$ cat config.mk
export PLATFORM = asap7
export DESIGN_NAME = fix_field_tokenizer
export DESIGN_NICKNAME = d
export VERILOG_FILES = /design/src/rtl/fix_pkg.sv /design/src/rtl/fix_checksum_acc.sv /design/src/rtl/fix_field_tokenizer.sv
export SDC_FILE = /design/constraint.sdc
export NUM_CORES = 2
export LEC_CHECK = 0
export BUFFER_PORTS_ARGS = -buffer_cell BUFx2_ASAP7_75t_R
export CAP_MARGIN = 10
export CELL_PAD_IN_SITES_DETAIL_PLACEMENT = 0
export CELL_PAD_IN_SITES_GLOBAL_PLACEMENT = 2
export CORE_ASPECT_RATIO = 2
export CORE_MARGIN = 1
export CORE_UTILIZATION = 37
export CORNER = TC
export DETAILED_ROUTE_END_ITERATION = 10
export PLACE_DENSITY = 0.84
export SLEW_MARGIN = 15
export SYNTH_ARGS = -nofsm -noshare
export SYNTH_HDL_FRONTEND = slang
export SYNTH_SLANG_ARGS = --single-unit
export TNS_END_PERCENT = 10
$ cat constraint.sdc
# times in ps, capacitances in fF
create_clock -name clk -period 2000 [get_ports clk]
set_input_delay 400 -clock clk [delete_from_list [all_inputs] [get_ports clk]]
set_output_delay 400 -clock clk [all_outputs]
set_load 1 [all_outputs]
$ cat src/rtl/fix_pkg.sv
// Shared constants, state encoding and field record for the FIX tokenizer.
// The top module fix_field_tokenizer has an optional checksum feature, selected by the FIX_CHECKSUM_EN macro.
package fix_pkg;

    localparam logic [7:0] CH_EQ = 8'h3D;
    localparam logic [7:0] CH_0  = 8'h30;
    localparam logic [7:0] CH_9  = 8'h39;

    localparam int unsigned TAG_BEGIN_STRING = 8;
    localparam int unsigned TAG_CHECKSUM     = 10;

    typedef enum logic [1:0] {TAG, VALUE, SKIP} tok_state_e;

    // Field record at the default tokenizer widths, for consumers such as message storage
    localparam int unsigned FIELD_TAG_W       = 32;
    localparam int unsigned FIELD_VALUE_BYTES = 32;
    localparam int unsigned FIELD_LEN_W       = $clog2(FIELD_VALUE_BYTES + 1);

    typedef struct packed {
        logic [FIELD_TAG_W-1:0]         tag;
        logic [8*FIELD_VALUE_BYTES-1:0] value;
        logic [FIELD_LEN_W-1:0]         len;
        logic                           trunc;
        logic                           err;
    } fix_field_t;

    function automatic logic is_digit(input logic [7:0] b);
        return (b >= CH_0) && (b <= CH_9);
    endfunction

endpackage

$ cat src/rtl/fix_checksum_acc.sv
// Mod-256 field/message byte sums and decimal compare against a checksum field value.
module fix_checksum_acc (
    input  logic        clk,
    input  logic        rst,
    input  logic        byte_valid,
    input  logic [7:0]  byte_data,
    input  logic        emit,
    input  logic        is_begin,
    input  logic        is_cs,
    input  logic [23:0] value_hi,
    input  logic [1:0]  value_len,
    output logic        ok_c
);
    import fix_pkg::*;

    logic [7:0] sum_field;
    logic [7:0] sum_msg;
    logic [7:0] sum_next;
    logic [9:0] dec;
    logic       digits_ok;
    logic [7:0] b0, b1, b2;

    assign sum_next = sum_field + byte_data;
    assign b0 = value_hi[23:16];
    assign b1 = value_hi[15:8];
    assign b2 = value_hi[7:0];

    // The emitting delimiter belongs to the field it closes
    always_ff @(posedge clk or posedge rst) begin
        if (rst) begin
            sum_field <= 8'd0;
            sum_msg   <= 8'd0;
        end else if (byte_valid) begin
            if (emit) begin
                sum_field <= 8'd0;
                if (is_begin)
                    sum_msg <= sum_next;
                else if (!is_cs)
                    sum_msg <= sum_msg + sum_next;
            end else begin
                sum_field <= sum_next;
            end
        end
    end

    always_comb begin
        dec       = 10'd0;
        digits_ok = 1'b0;
        case (value_len)
            2'd1: begin
                digits_ok = is_digit(b0);
                dec       = 10'(b0[3:0]);
            end
            2'd2: begin
                digits_ok = is_digit(b0) && is_digit(b1);
                dec       = 10'(b0[3:0]) * 10'd10 + 10'(b1[3:0]);
            end
            2'd3: begin
                digits_ok = is_digit(b0) && is_digit(b1) && is_digit(b2);
                dec       = 10'(b0[3:0]) * 10'd100 + 10'(b1[3:0]) * 10'd10 + 10'(b2[3:0]);
            end
            default: begin
                digits_ok = 1'b0;
                dec       = 10'd0;
            end
        endcase
    end

    assign ok_c = is_cs && digits_ok && (dec == 10'(sum_msg));

endmodule

$ cat src/rtl/fix_field_tokenizer.sv
// Streaming FIX tag=value tokenizer: bytes in, one decoded field per handshake out.
// Optional checksum verification is built when FIX_CHECKSUM_EN is defined.
module fix_field_tokenizer
    import fix_pkg::*;
#(
    parameter int unsigned VALUE_BYTES = 32,
    parameter int unsigned TAG_W       = 32,
    parameter logic [7:0]  DELIM       = 8'h7C,
    parameter int unsigned MSG_CNT_W   = 9
) (
    input  logic                             clk,
    input  logic                             rst,
    input  logic [7:0]                       data_i,
    input  logic                             data_valid_i,
    output logic                             data_ready_o,
    output logic                             field_valid_o,
    input  logic                             field_ready_i,
    output logic [TAG_W-1:0]                 tag_o,
    output logic [8*VALUE_BYTES-1:0]         value_o,
    output logic [$clog2(VALUE_BYTES+1)-1:0] value_len_o,
    output logic                             value_trunc_o,
    output logic                             field_err_o,
    output logic                             start_of_header_o,
    output logic                             end_of_msg_o,
    output logic                             checksum_ok_o,
    output logic [MSG_CNT_W-1:0]             msg_count_o
);
    localparam int unsigned VAL_W  = 8 * VALUE_BYTES;
    localparam int unsigned LEN_W  = $clog2(VALUE_BYTES + 1);
    localparam int unsigned PROD_W = TAG_W + 4;

    tok_state_e        state, state_n;
    logic [TAG_W-1:0]  tag_q, tag_n;
    logic [VAL_W-1:0]  val_q, val_n;
    logic [LEN_W-1:0]  len_q, len_n;
    logic              digits_q, digits_n;
    logic              err_q, err_n;
    logic              trunc_q, trunc_n;
    logic              accept, is_delim, emit, emit_err;
    logic              is_bs_c, is_cs_c;
    logic [PROD_W-1:0] prod;

    assign data_ready_o = !(field_valid_o && !field_ready_i);
    assign accept       = data_valid_i && data_ready_o;
    assign is_delim     = (data_i == DELIM);
    assign prod         = PROD_W'(tag_q) * PROD_W'(10) + PROD_W'(data_i[3:0]);
    assign emit_err     = err_q || (state != VALUE);
    assign is_bs_c      = !emit_err && (tag_q == TAG_W'(TAG_BEGIN_STRING));
    assign is_cs_c      = !emit_err && (tag_q == TAG_W'(TAG_CHECKSUM));

    always_ff @(posedge clk or posedge rst) begin
        if (rst) state <= TAG;
        else     state <= state_n;
    end

    // Next state and field accumulators; emit restarts a fresh field
    always_comb begin
        state_n  = state;
        tag_n    = tag_q;
        val_n    = val_q;
        len_n    = len_q;
        digits_n = digits_q;
        err_n    = err_q;
        trunc_n  = trunc_q;
        emit     = 1'b0;
        if (accept) begin
            case (state)
                TAG: begin
                    if (is_delim) begin
                        emit = digits_q;
                    end else if (is_digit(data_i)) begin
                        tag_n    = prod[TAG_W-1:0];
                        digits_n = 1'b1;
                        if (prod[PROD_W-1:TAG_W] != 4'd0) err_n = 1'b1;
                    end else if (data_i == CH_EQ) begin
                        state_n = VALUE;
                        if (!digits_q) err_n = 1'b1;
                    end else begin
                        err_n   = 1'b1;
                        state_n = SKIP;
                    end
                end
                VALUE: begin
                    if (is_delim) begin
                        emit = 1'b1;
                    end else if (len_q < LEN_W'(VALUE_BYTES)) begin
                        val_n[VAL_W-1-8*32'(len_q) -: 8] = data_i;
                        len_n = len_q + LEN_W'(1);
                    end else begin
                        trunc_n = 1'b1;
                    end
                end
                SKIP: begin
                    if (is_delim) emit = 1'b1;
                end
                default: state_n = TAG;
            endcase
        end
        if (emit) begin
            state_n  = TAG;
            tag_n    = '0;
            val_n    = '0;
            len_n    = '0;
            digits_n = 1'b0;
            err_n    = 1'b0;
            trunc_n  = 1'b0;
        end
    end

    always_ff @(posedge clk or posedge rst) begin
        if (rst) begin
            tag_q    <= '0;
            val_q    <= '0;
            len_q    <= '0;
            digits_q <= 1'b0;
            err_q    <= 1'b0;
            trunc_q  <= 1'b0;
        end else begin
            tag_q    <= tag_n;
            val_q    <= val_n;
            len_q    <= len_n;
            digits_q <= digits_n;
            err_q    <= err_n;
            trunc_q  <= trunc_n;
        end
    end

    // Output register: a new field may load in the same cycle the old one is taken
    always_ff @(posedge clk or posedge rst) begin
        if (rst) begin
            field_valid_o     <= 1'b0;
            tag_o             <= '0;
            value_o           <= '0;
            value_len_o       <= '0;
            value_trunc_o     <= 1'b0;
            field_err_o       <= 1'b0;
            start_of_header_o <= 1'b0;
            end_of_msg_o      <= 1'b0;
            msg_count_o       <= '0;
        end else begin
            if (field_valid_o && field_ready_i && end_of_msg_o)
                msg_count_o <= msg_count_o + MSG_CNT_W'(1);
            if (emit) begin
                field_valid_o     <= 1'b1;
                tag_o             <= tag_q;
                value_o           <= val_q;
                value_len_o       <= len_q;
                value_trunc_o     <= trunc_q;
                field_err_o       <= emit_err;
                start_of_header_o <= is_bs_c;
                end_of_msg_o      <= is_cs_c;
            end else if (field_ready_i) begin
                field_valid_o <= 1'b0;
            end
        end
    end

`ifdef FIX_CHECKSUM_EN
    logic       cs_ok_c;
    logic [1:0] cs_len;

    // Only 1..3 stored, untruncated digits can encode a checksum
    assign cs_len = (!trunc_q && len_q != '0 && len_q <= LEN_W'(3)) ? 2'(len_q) : 2'd0;

    fix_checksum_acc u_checksum_acc (
        .clk        (clk),
        .rst        (rst),
        .byte_valid (accept),
        .byte_data  (data_i),
        .emit       (emit),
        .is_begin   (is_bs_c),
        .is_cs      (is_cs_c),
        .value_hi   (val_q[VAL_W-1 -: 24]),
        .value_len  (cs_len),
        .ok_c       (cs_ok_c)
    );

    always_ff @(posedge clk or posedge rst) begin
        if (rst)       checksum_ok_o <= 1'b0;
        else if (emit) checksum_ok_o <= cs_ok_c;
    end
`else
    assign checksum_ok_o = 1'b1;
`endif

endmodule
# --- After elaboration in Yosys (flattened, before gate mapping) ---
# Cells that the tools add are included.
word_totals:
  register_bits: 607
  inputBits: 12
  out_inout_bits: 310
op_classes:
  addsub: 5
  multipliers: 1
  order_cmp: 3
  n_eq_ne: 14
  shift: 2
  muxes: 46
  reduce_logical: 25
ops:
  columns: ["operator", "count"]
  rows:
  - ["2-to-1 mux 256 bit", 5]
  - ["variable shift 8 x 34 -> 263 bit (first input constant)", 1]
  - ["variable part select 8 x 34 -> 263 bit", 1]
  - ["bitwise mux 256 bit", 1]
  - ["2-to-1 mux 32 bit", 5]
  - ["== test 32 x 4 -> 1 bit (second input constant)", 2]
  - ["adder 36 x 4 -> 36 bit", 1]
  - ["multiplier 32 x 3 -> 35 bit (second input constant)", 1]
  - ["negation 32 -> 34 bit", 1]
  - ["2-to-1 mux 6 bit", 5]
  - ["2-to-1 mux 1 bit", 23]
  - ["AND reduction 4 bit", 4]
  - ["nonzero test 2 bit", 6]
  - ["2-to-1 mux 2 bit", 5]
  - ["subtractor 8 x 9 -> 10 bit (first input constant)", 1]
  - ["adder 9 x 1 -> 9 bit (second input constant)", 1]
  - ["== test 8 x 6 -> 1 bit (second input constant)", 1]
  - ["== test 8 x 7 -> 1 bit (second input constant)", 1]
  - [">= comparator 8 x 6 -> 1 bit (second input constant)", 1]
  - ["<= comparator 8 x 6 -> 1 bit (second input constant)", 1]
  - ["logical AND 1 bit", 7]
  - ["adder 6 x 1 -> 6 bit (second input constant)", 1]
  - ["< comparator 6 bit (second input constant)", 1]
  - ["inequality test 2 x 1 -> 1 bit (second input constant)", 3]
  - ["other kinds (14)", 17]

# --- Depth between registers and ports, before layout ---
depth:
  depth_word: 9
  mapped_depth: 17
  ltp_nobuf: 16

# --- Worst setup path after synthesis ---
# No wires, ideal clock.
synth_timing:
  path_type: "input-to-reg"
  start: "input port data_i[1]"
  end: "register tag_q[29]"
  setup_ps: 8.5
  arrival_ps: 927.1
  required_ps: 1991.5
  slack_ps: 1064.4
  cell_stages: 16
  n_path_buf: 1
  cell_sequence: "BUFx2 > AND2x2 > INVx1 > FAx1 > OR2x2 > AOI211x1 > OR3x1 > OR2x2 > OR3x1 > OR3x1 > OR5x1 > OR5x1 > OR5x1 > OA21x2 > OA211x2 > AO21x2"
synth_between:
  elab_chain_len: 6
  word_cells_on_any_way: 19
  classes_between: "1 x add/sub; 2 x order compare; 2 x eq/ne; 9 x mux; 5 x reduce/logical"
synth_lines:
  columns: ["element", "line", "source"]
  rows:
  - ["start: declaration", "fix_field_tokenizer.sv:13", "input logic [7:0] data_i,"]
  - ["adder 36 x 4 -> 36 bit or == test 8 x 7 -> 1 bit (tied branches)", "fix_field_tokenizer.sv:46, fix_field_tokenizer.sv:45", null]
  - ["2-to-1 mux 32 bit, or another cell as far along", "fix_field_tokenizer.sv:71", "end else if (is_digit(data_i)) begin"]
  - ["2-to-1 mux 32 bit or case mux 1 bit (2 select lines) (tied branches)", "fix_field_tokenizer.sv:69, fix_field_tokenizer.sv:67", null]
  - ["2-to-1 mux 32 bit or 2-to-1 mux 1 bit (tied branches)", "fix_field_tokenizer.sv:67, fix_field_tokenizer.sv:66", null]
  - ["2-to-1 mux 32 bit, or another cell as far along", "fix_field_tokenizer.sv:66", "if (accept) begin"]
  - ["2-to-1 mux 32 bit or AND reduction 4 bit (tied branches)", null, null]
  - ["end signal: assignment", "fix_field_tokenizer.sv:119", "tag_q <= tag_n;"]
  - ["end: declaration", "fix_field_tokenizer.sv:33", "logic [TAG_W-1:0] tag_q, tag_n;"]
# Several ways; a longest one is shown, not always the timed one. The select of a mux whose other input is x is not followed.
# A chain may end at the register's enable or synchronous reset.

# --- Worst setup path in the final report ---
layout_timing:
  start: "input port data_i[1]"
  end: "register val_q[134]"
layout_between:
  elab_chain_len: 7
  word_cells_on_any_way: 17
  classes_between: "2 x eq/ne; 1 x shift; 10 x mux; 4 x reduce/logical"
layout_lines:
  columns: ["element", "line", "source"]
  rows:
  - ["variable part select 8 x 34 -> 263 bit", "fix_field_tokenizer.sv:87", "val_n[VAL_W-1-8*32'(len_q) -: 8] = data_i;"]
  - ["bitwise mux 256 bit", "fix_field_tokenizer.sv:87", null]
  - ["2-to-1 mux 256 bit", "fix_field_tokenizer.sv:86", "end else if (len_q < LEN_W'(VALUE_BYTES)) begin"]
  - ["2-to-1 mux 256 bit", "fix_field_tokenizer.sv:84", "if (is_delim) begin"]
  - ["2-to-1 mux 256 bit", "fix_field_tokenizer.sv:67", "case (state)"]
  - ["2-to-1 mux 256 bit", "fix_field_tokenizer.sv:66", null]
  - ["2-to-1 mux 256 bit", "fix_field_tokenizer.sv:99", "if (emit) begin"]
  - ["end signal: assignment", "fix_field_tokenizer.sv:120", "val_q <= val_n;"]
  - ["end: declaration", "fix_field_tokenizer.sv:34", "logic [VAL_W-1:0] val_q, val_n;"]
# Several ways; a longest one is shown, not always the timed one. The select of a mux whose other input is x is not followed.

==> results.cfg <==
[outcome]
outcome = complete, no violations

[cells_and_area]
post-route-util = 0.427
multi_input_area_um2 = 199
area_growth_pct = 14.4
n_fill_cell = 6372
n_antenna_cell = 0
final_cell_area_um2 = 534
drive_gt1_frac = 0.295
nets = 4003
seqCellArea_um2 = 230

[setup_path]
r2r_end = err_q$_DFFE_PP0P_
reg2reg_slack_ps = 1294
end_kind = flop
crit_slowest_cell = NOR3x2
cp_top_family = simple AND/OR/NAND/NOR gates
worstSetupStartpointType = input pin
cpPeakStageDelay_ps = 94
cpMostUsedCell = INVx1
rr_worst_depth = 14
worstPathRequired_ps = 2077
arrival_ps = 1069
r2r-start = tag_q[3]$_DFFE_PP0P_
worstPathCellList = BUFx2 > BUFx3 > INVx1 > AND5x1 > INVx1 > OR4x1 > NOR3x2 > BUFx6f > AOI21x1 > AO32x1
critical_path_class = in -> reg
crit_fanout = 123
path_buf_inv = 5

[floorplan]
rows = 185
dieArea_um2 = 1420
die_h_um = 52.2
core_area_um2 = 1250
pin_count = 322
die-width_um = 27.1
initial_core_util = 0.373

[worst_hold_path]
min_to = field_err_o$_DFFE_PP0P_
whs_path_depth = 1
hp-class = reg -> reg
min-delay-start = field_err_o$_DFFE_PP0P_

[clocking]
cts_tree = built
cts_setup_buffers = 0
ctsResizeCount = 0
cts_made_buffers = 31
path_clk_slew_ps = 18
clock_latency_ps = 96
htreeDepth = 1
clockRootBuffer = BUFx16f
cts_sinks = 607
holdBufCountCts = 0
clk_path_buf_depth = 3

[global_route]
grtUsageTotal = 0.0987
grt_max_degree = 164
grt_pass1_vias = 27469
grt_overflow_total = 0
grt_pass1_wl_um = 17300

[timing]
rsz0062_at_grt = no
maxSlewHeadroom = 0.0103
worst_pin_slew_ps = 317
worst_slack_ps = 1008
setup_tns_ps = 0
fin_skew_ps = 13.8
setup-violations-final = 0
fmax_mhz = 1010
finalWorstPathRequiredPeriod_ps = 992
finalCritPeriodShare = 0.496
timing.hold.ws_ps = 59.9
drv_slew = 0
hold_violations = 0

[routing]
drt-initial-drc-count = 683
drc = 0
drtAntennaViolNets = 0
wl_per_cell_um = 2.73
routed_wl_um = 12000
drtPass1Iterations = 4
num_vias = 31841
vias_per_cell = 7.27
wl_m4_um = 843
wl_m2_um = 4330
wl_m3_um = 6560

[place]
dp_slack_ps = 921
portBuffers = 320
placed_cell_area_um2 = 514
place_hpwl_um = 8370
place_congestion = 0.573

[synthesis]
ys_types = 46
ys_seq_area_frac = 0.493
async_flop_share = 1.00
synth.avg_cell_area_um2 = 0.145
synth_seq_cells = 607
ys.flop_type = DFFASRHQNx1
yosysWarningCount = 1
syn_inst = 3228
syn_area_um2 = 467

[job]
drv_cap = 0

[pwr]
power_leakage_nw = 433
ir_worst_vdd_v = 0.000957
p_per_area_nw_per_um2 = 1570
==> worst register-to-register path, stage by stage (launching register included) <==
cell,delay (ps)
DFFASRHQNx1,106
XNOR2x1,50
OR2x2,33
FAx1,40
AO32x1,38
AO22x1,35
OAI21x1,35
NAND3x1,32
AND4x1,45
AND4x1,47
AND5x1,67
AND4x1,63
AND5x1,53
AO21x1,23
OA21x2,21
==> Yosys cell counts, types with 3 or more instances <==
cell type / instances / area, µm²
AO33x2: 5 / 0.729
OR4x1: 13 / 1.33
BUFx6f: 3 / 0.437
BUFx3: 8 / 0.700
OA31x2: 4 / 0.875
OA211x2: 104 / 12.1
AOI21x1: 18 / 2.10
AO221x1: 10 / 1.46
AOI211x1: 10 / 1.75
OR5x1: 5 / 0.583
OA22x2: 4 / 0.583
OR2x2: 37 / 3.24
OAI22x1: 4 / 0.583
XNOR2x1: 3 / 0.525
AO211x2: 6 / 1.40
FAx1: 3 / 0.612
OR3x1: 94 / 8.22
XOR2x2: 39 / 6.25
AND3x1: 108 / 9.45
AO32x1: 50 / 5.83
BUFx2: 217 / 15.8
AND5x1: 8 / 0.933
NOR3x1: 4 / 0.642
NAND3x1: 8 / 1.28
OA21x2: 394 / 40.2
AND4x1: 43 / 4.39
NOR2x1: 47 / 4.11
DFFASRHQNx1: 607 / 230
MAJx2: 17 / 2.23
AO21x1: 100 / 8.75
XNOR2x2: 72 / 11.5
AND2x2: 89 / 7.79
INVx1: 481 / 21.0
AO22x1: 41 / 5.38
OAI21x1: 94 / 11.0
NAND2x1: 465 / 40.7
==> per-layer routing <==
layer | vias up | GRT usage | share of wire
M5 | 0 | 0.0155 | 0.021
M6 | 0 | 0 | 0
M3 | 1535 | 0.226 | 0.55
M7 | - | 0 | 0
M4 | 185 | 0.0156 | 0.070
M2 | 18671 | 0.218 | 0.36
M1 | 11450 | - | -
==> layout make-up <==
cell class,count,share of cell area
sequential,607,0.431
clock buffer,46,0.0296
multi-input combinational,1910,0.372
timing repair buffer,349,0.0539
tie,608,0.0498
tap,370,0.0202
clock inverter,11,0.00445
inverter,481,0.0396
==> sequential cells by signal, summed over array words and instances, names as in the netlist, 2 cells and up <==
register,cells
tag_o,32
value_o,256
value_len_o,6
tag_q,32
msg_count_o,9
len_q,6
state,2
val_q,256
==> how the worst max path moves through the flow <==
stage                          from                  endpoint  slack (ps)  cells after the start
after CTS                 data_i[1]  value_o[211]$_DFFE_PP0P_        1028                     10
final                     data_i[1]    val_q[134]$_DFFE_PP0P_        1008                     10
after global placement    data_i[1]     val_q[39]$_DFFE_PP0P_         931                     11
after global routing      data_i[1]   value_o[97]$_DFFE_PP0P_        1003                     11
after detailed placement  data_i[1]  value_o[212]$_DFFE_PP0P_         921                     10
after floorplan                 rst      digits_q$_DFFE_PP0P_         757                      1
==> where the power goes <==
part | leakage, nW | total [mW] | internal (mW) | switching (mW)
Clock | 27.0 | 0.311 | 0.179 | 0.132
Combinational | 306 | 0.205 | 0.104 | 0.0999
Sequential | 99.5 | 0.324 | 0.291 | 0.0333
==> metrics by stage <==
step / instances / power [mW]
3_3_place_gp: 4318 / 0.535
3_5_place_dp: 4320 / 0.535
2_1_floorplan: 3835 / 0.500
6_report: 4382 / 0.840
4_1_cts: 4377 / 0.847
5_1_grt: 4382 / 0.868
==> logic make-up (layout without fill, tap and decap cells) <==
logic type | after synthesis | count (layout) | share of synthesized area
buffers and inverters | 710 | 887 | 0.0818
DFF | 607 | 607 | 0.493
and+or+nand+nor | 922 | 922 | 0.177
other | 1 | 608 | 0.0000937
xor gates and xnor gates | 116 | 116 | 0.0400
adders and majority gates | 20 | 20 | 0.00609
AOI/OAI and AO/OA | 852 | 852 | 0.202
==> cell usage in the layout (no fill, tap or decap), drive strengths merged, types with 10 or more instances in the layout <==
master | Yosys | routed
TIEHI | 1 | 608
OR3 | 94 | 94
INV | 481 | 487
AND2 | 89 | 89
AO32 | 50 | 50
AO22 | 41 | 41
OA211 | 104 | 104
NAND2 | 465 | 465
AOI21 | 18 | 18
OR2 | 37 | 37
AO21 | 101 | 101
DFFASRHQN | 607 | 607
MAJ | 17 | 17
XNOR2 | 75 | 75
OA21 | 394 | 394
OAI21 | 94 | 94
XOR2 | 41 | 41
AND4 | 44 | 44
OR4 | 13 | 13
NOR2 | 47 | 47
AND3 | 108 | 108
BUF | 229 | 395
AO221 | 10 | 10
AOI211 | 10 | 10
Power figures use the tool's default switching activity.
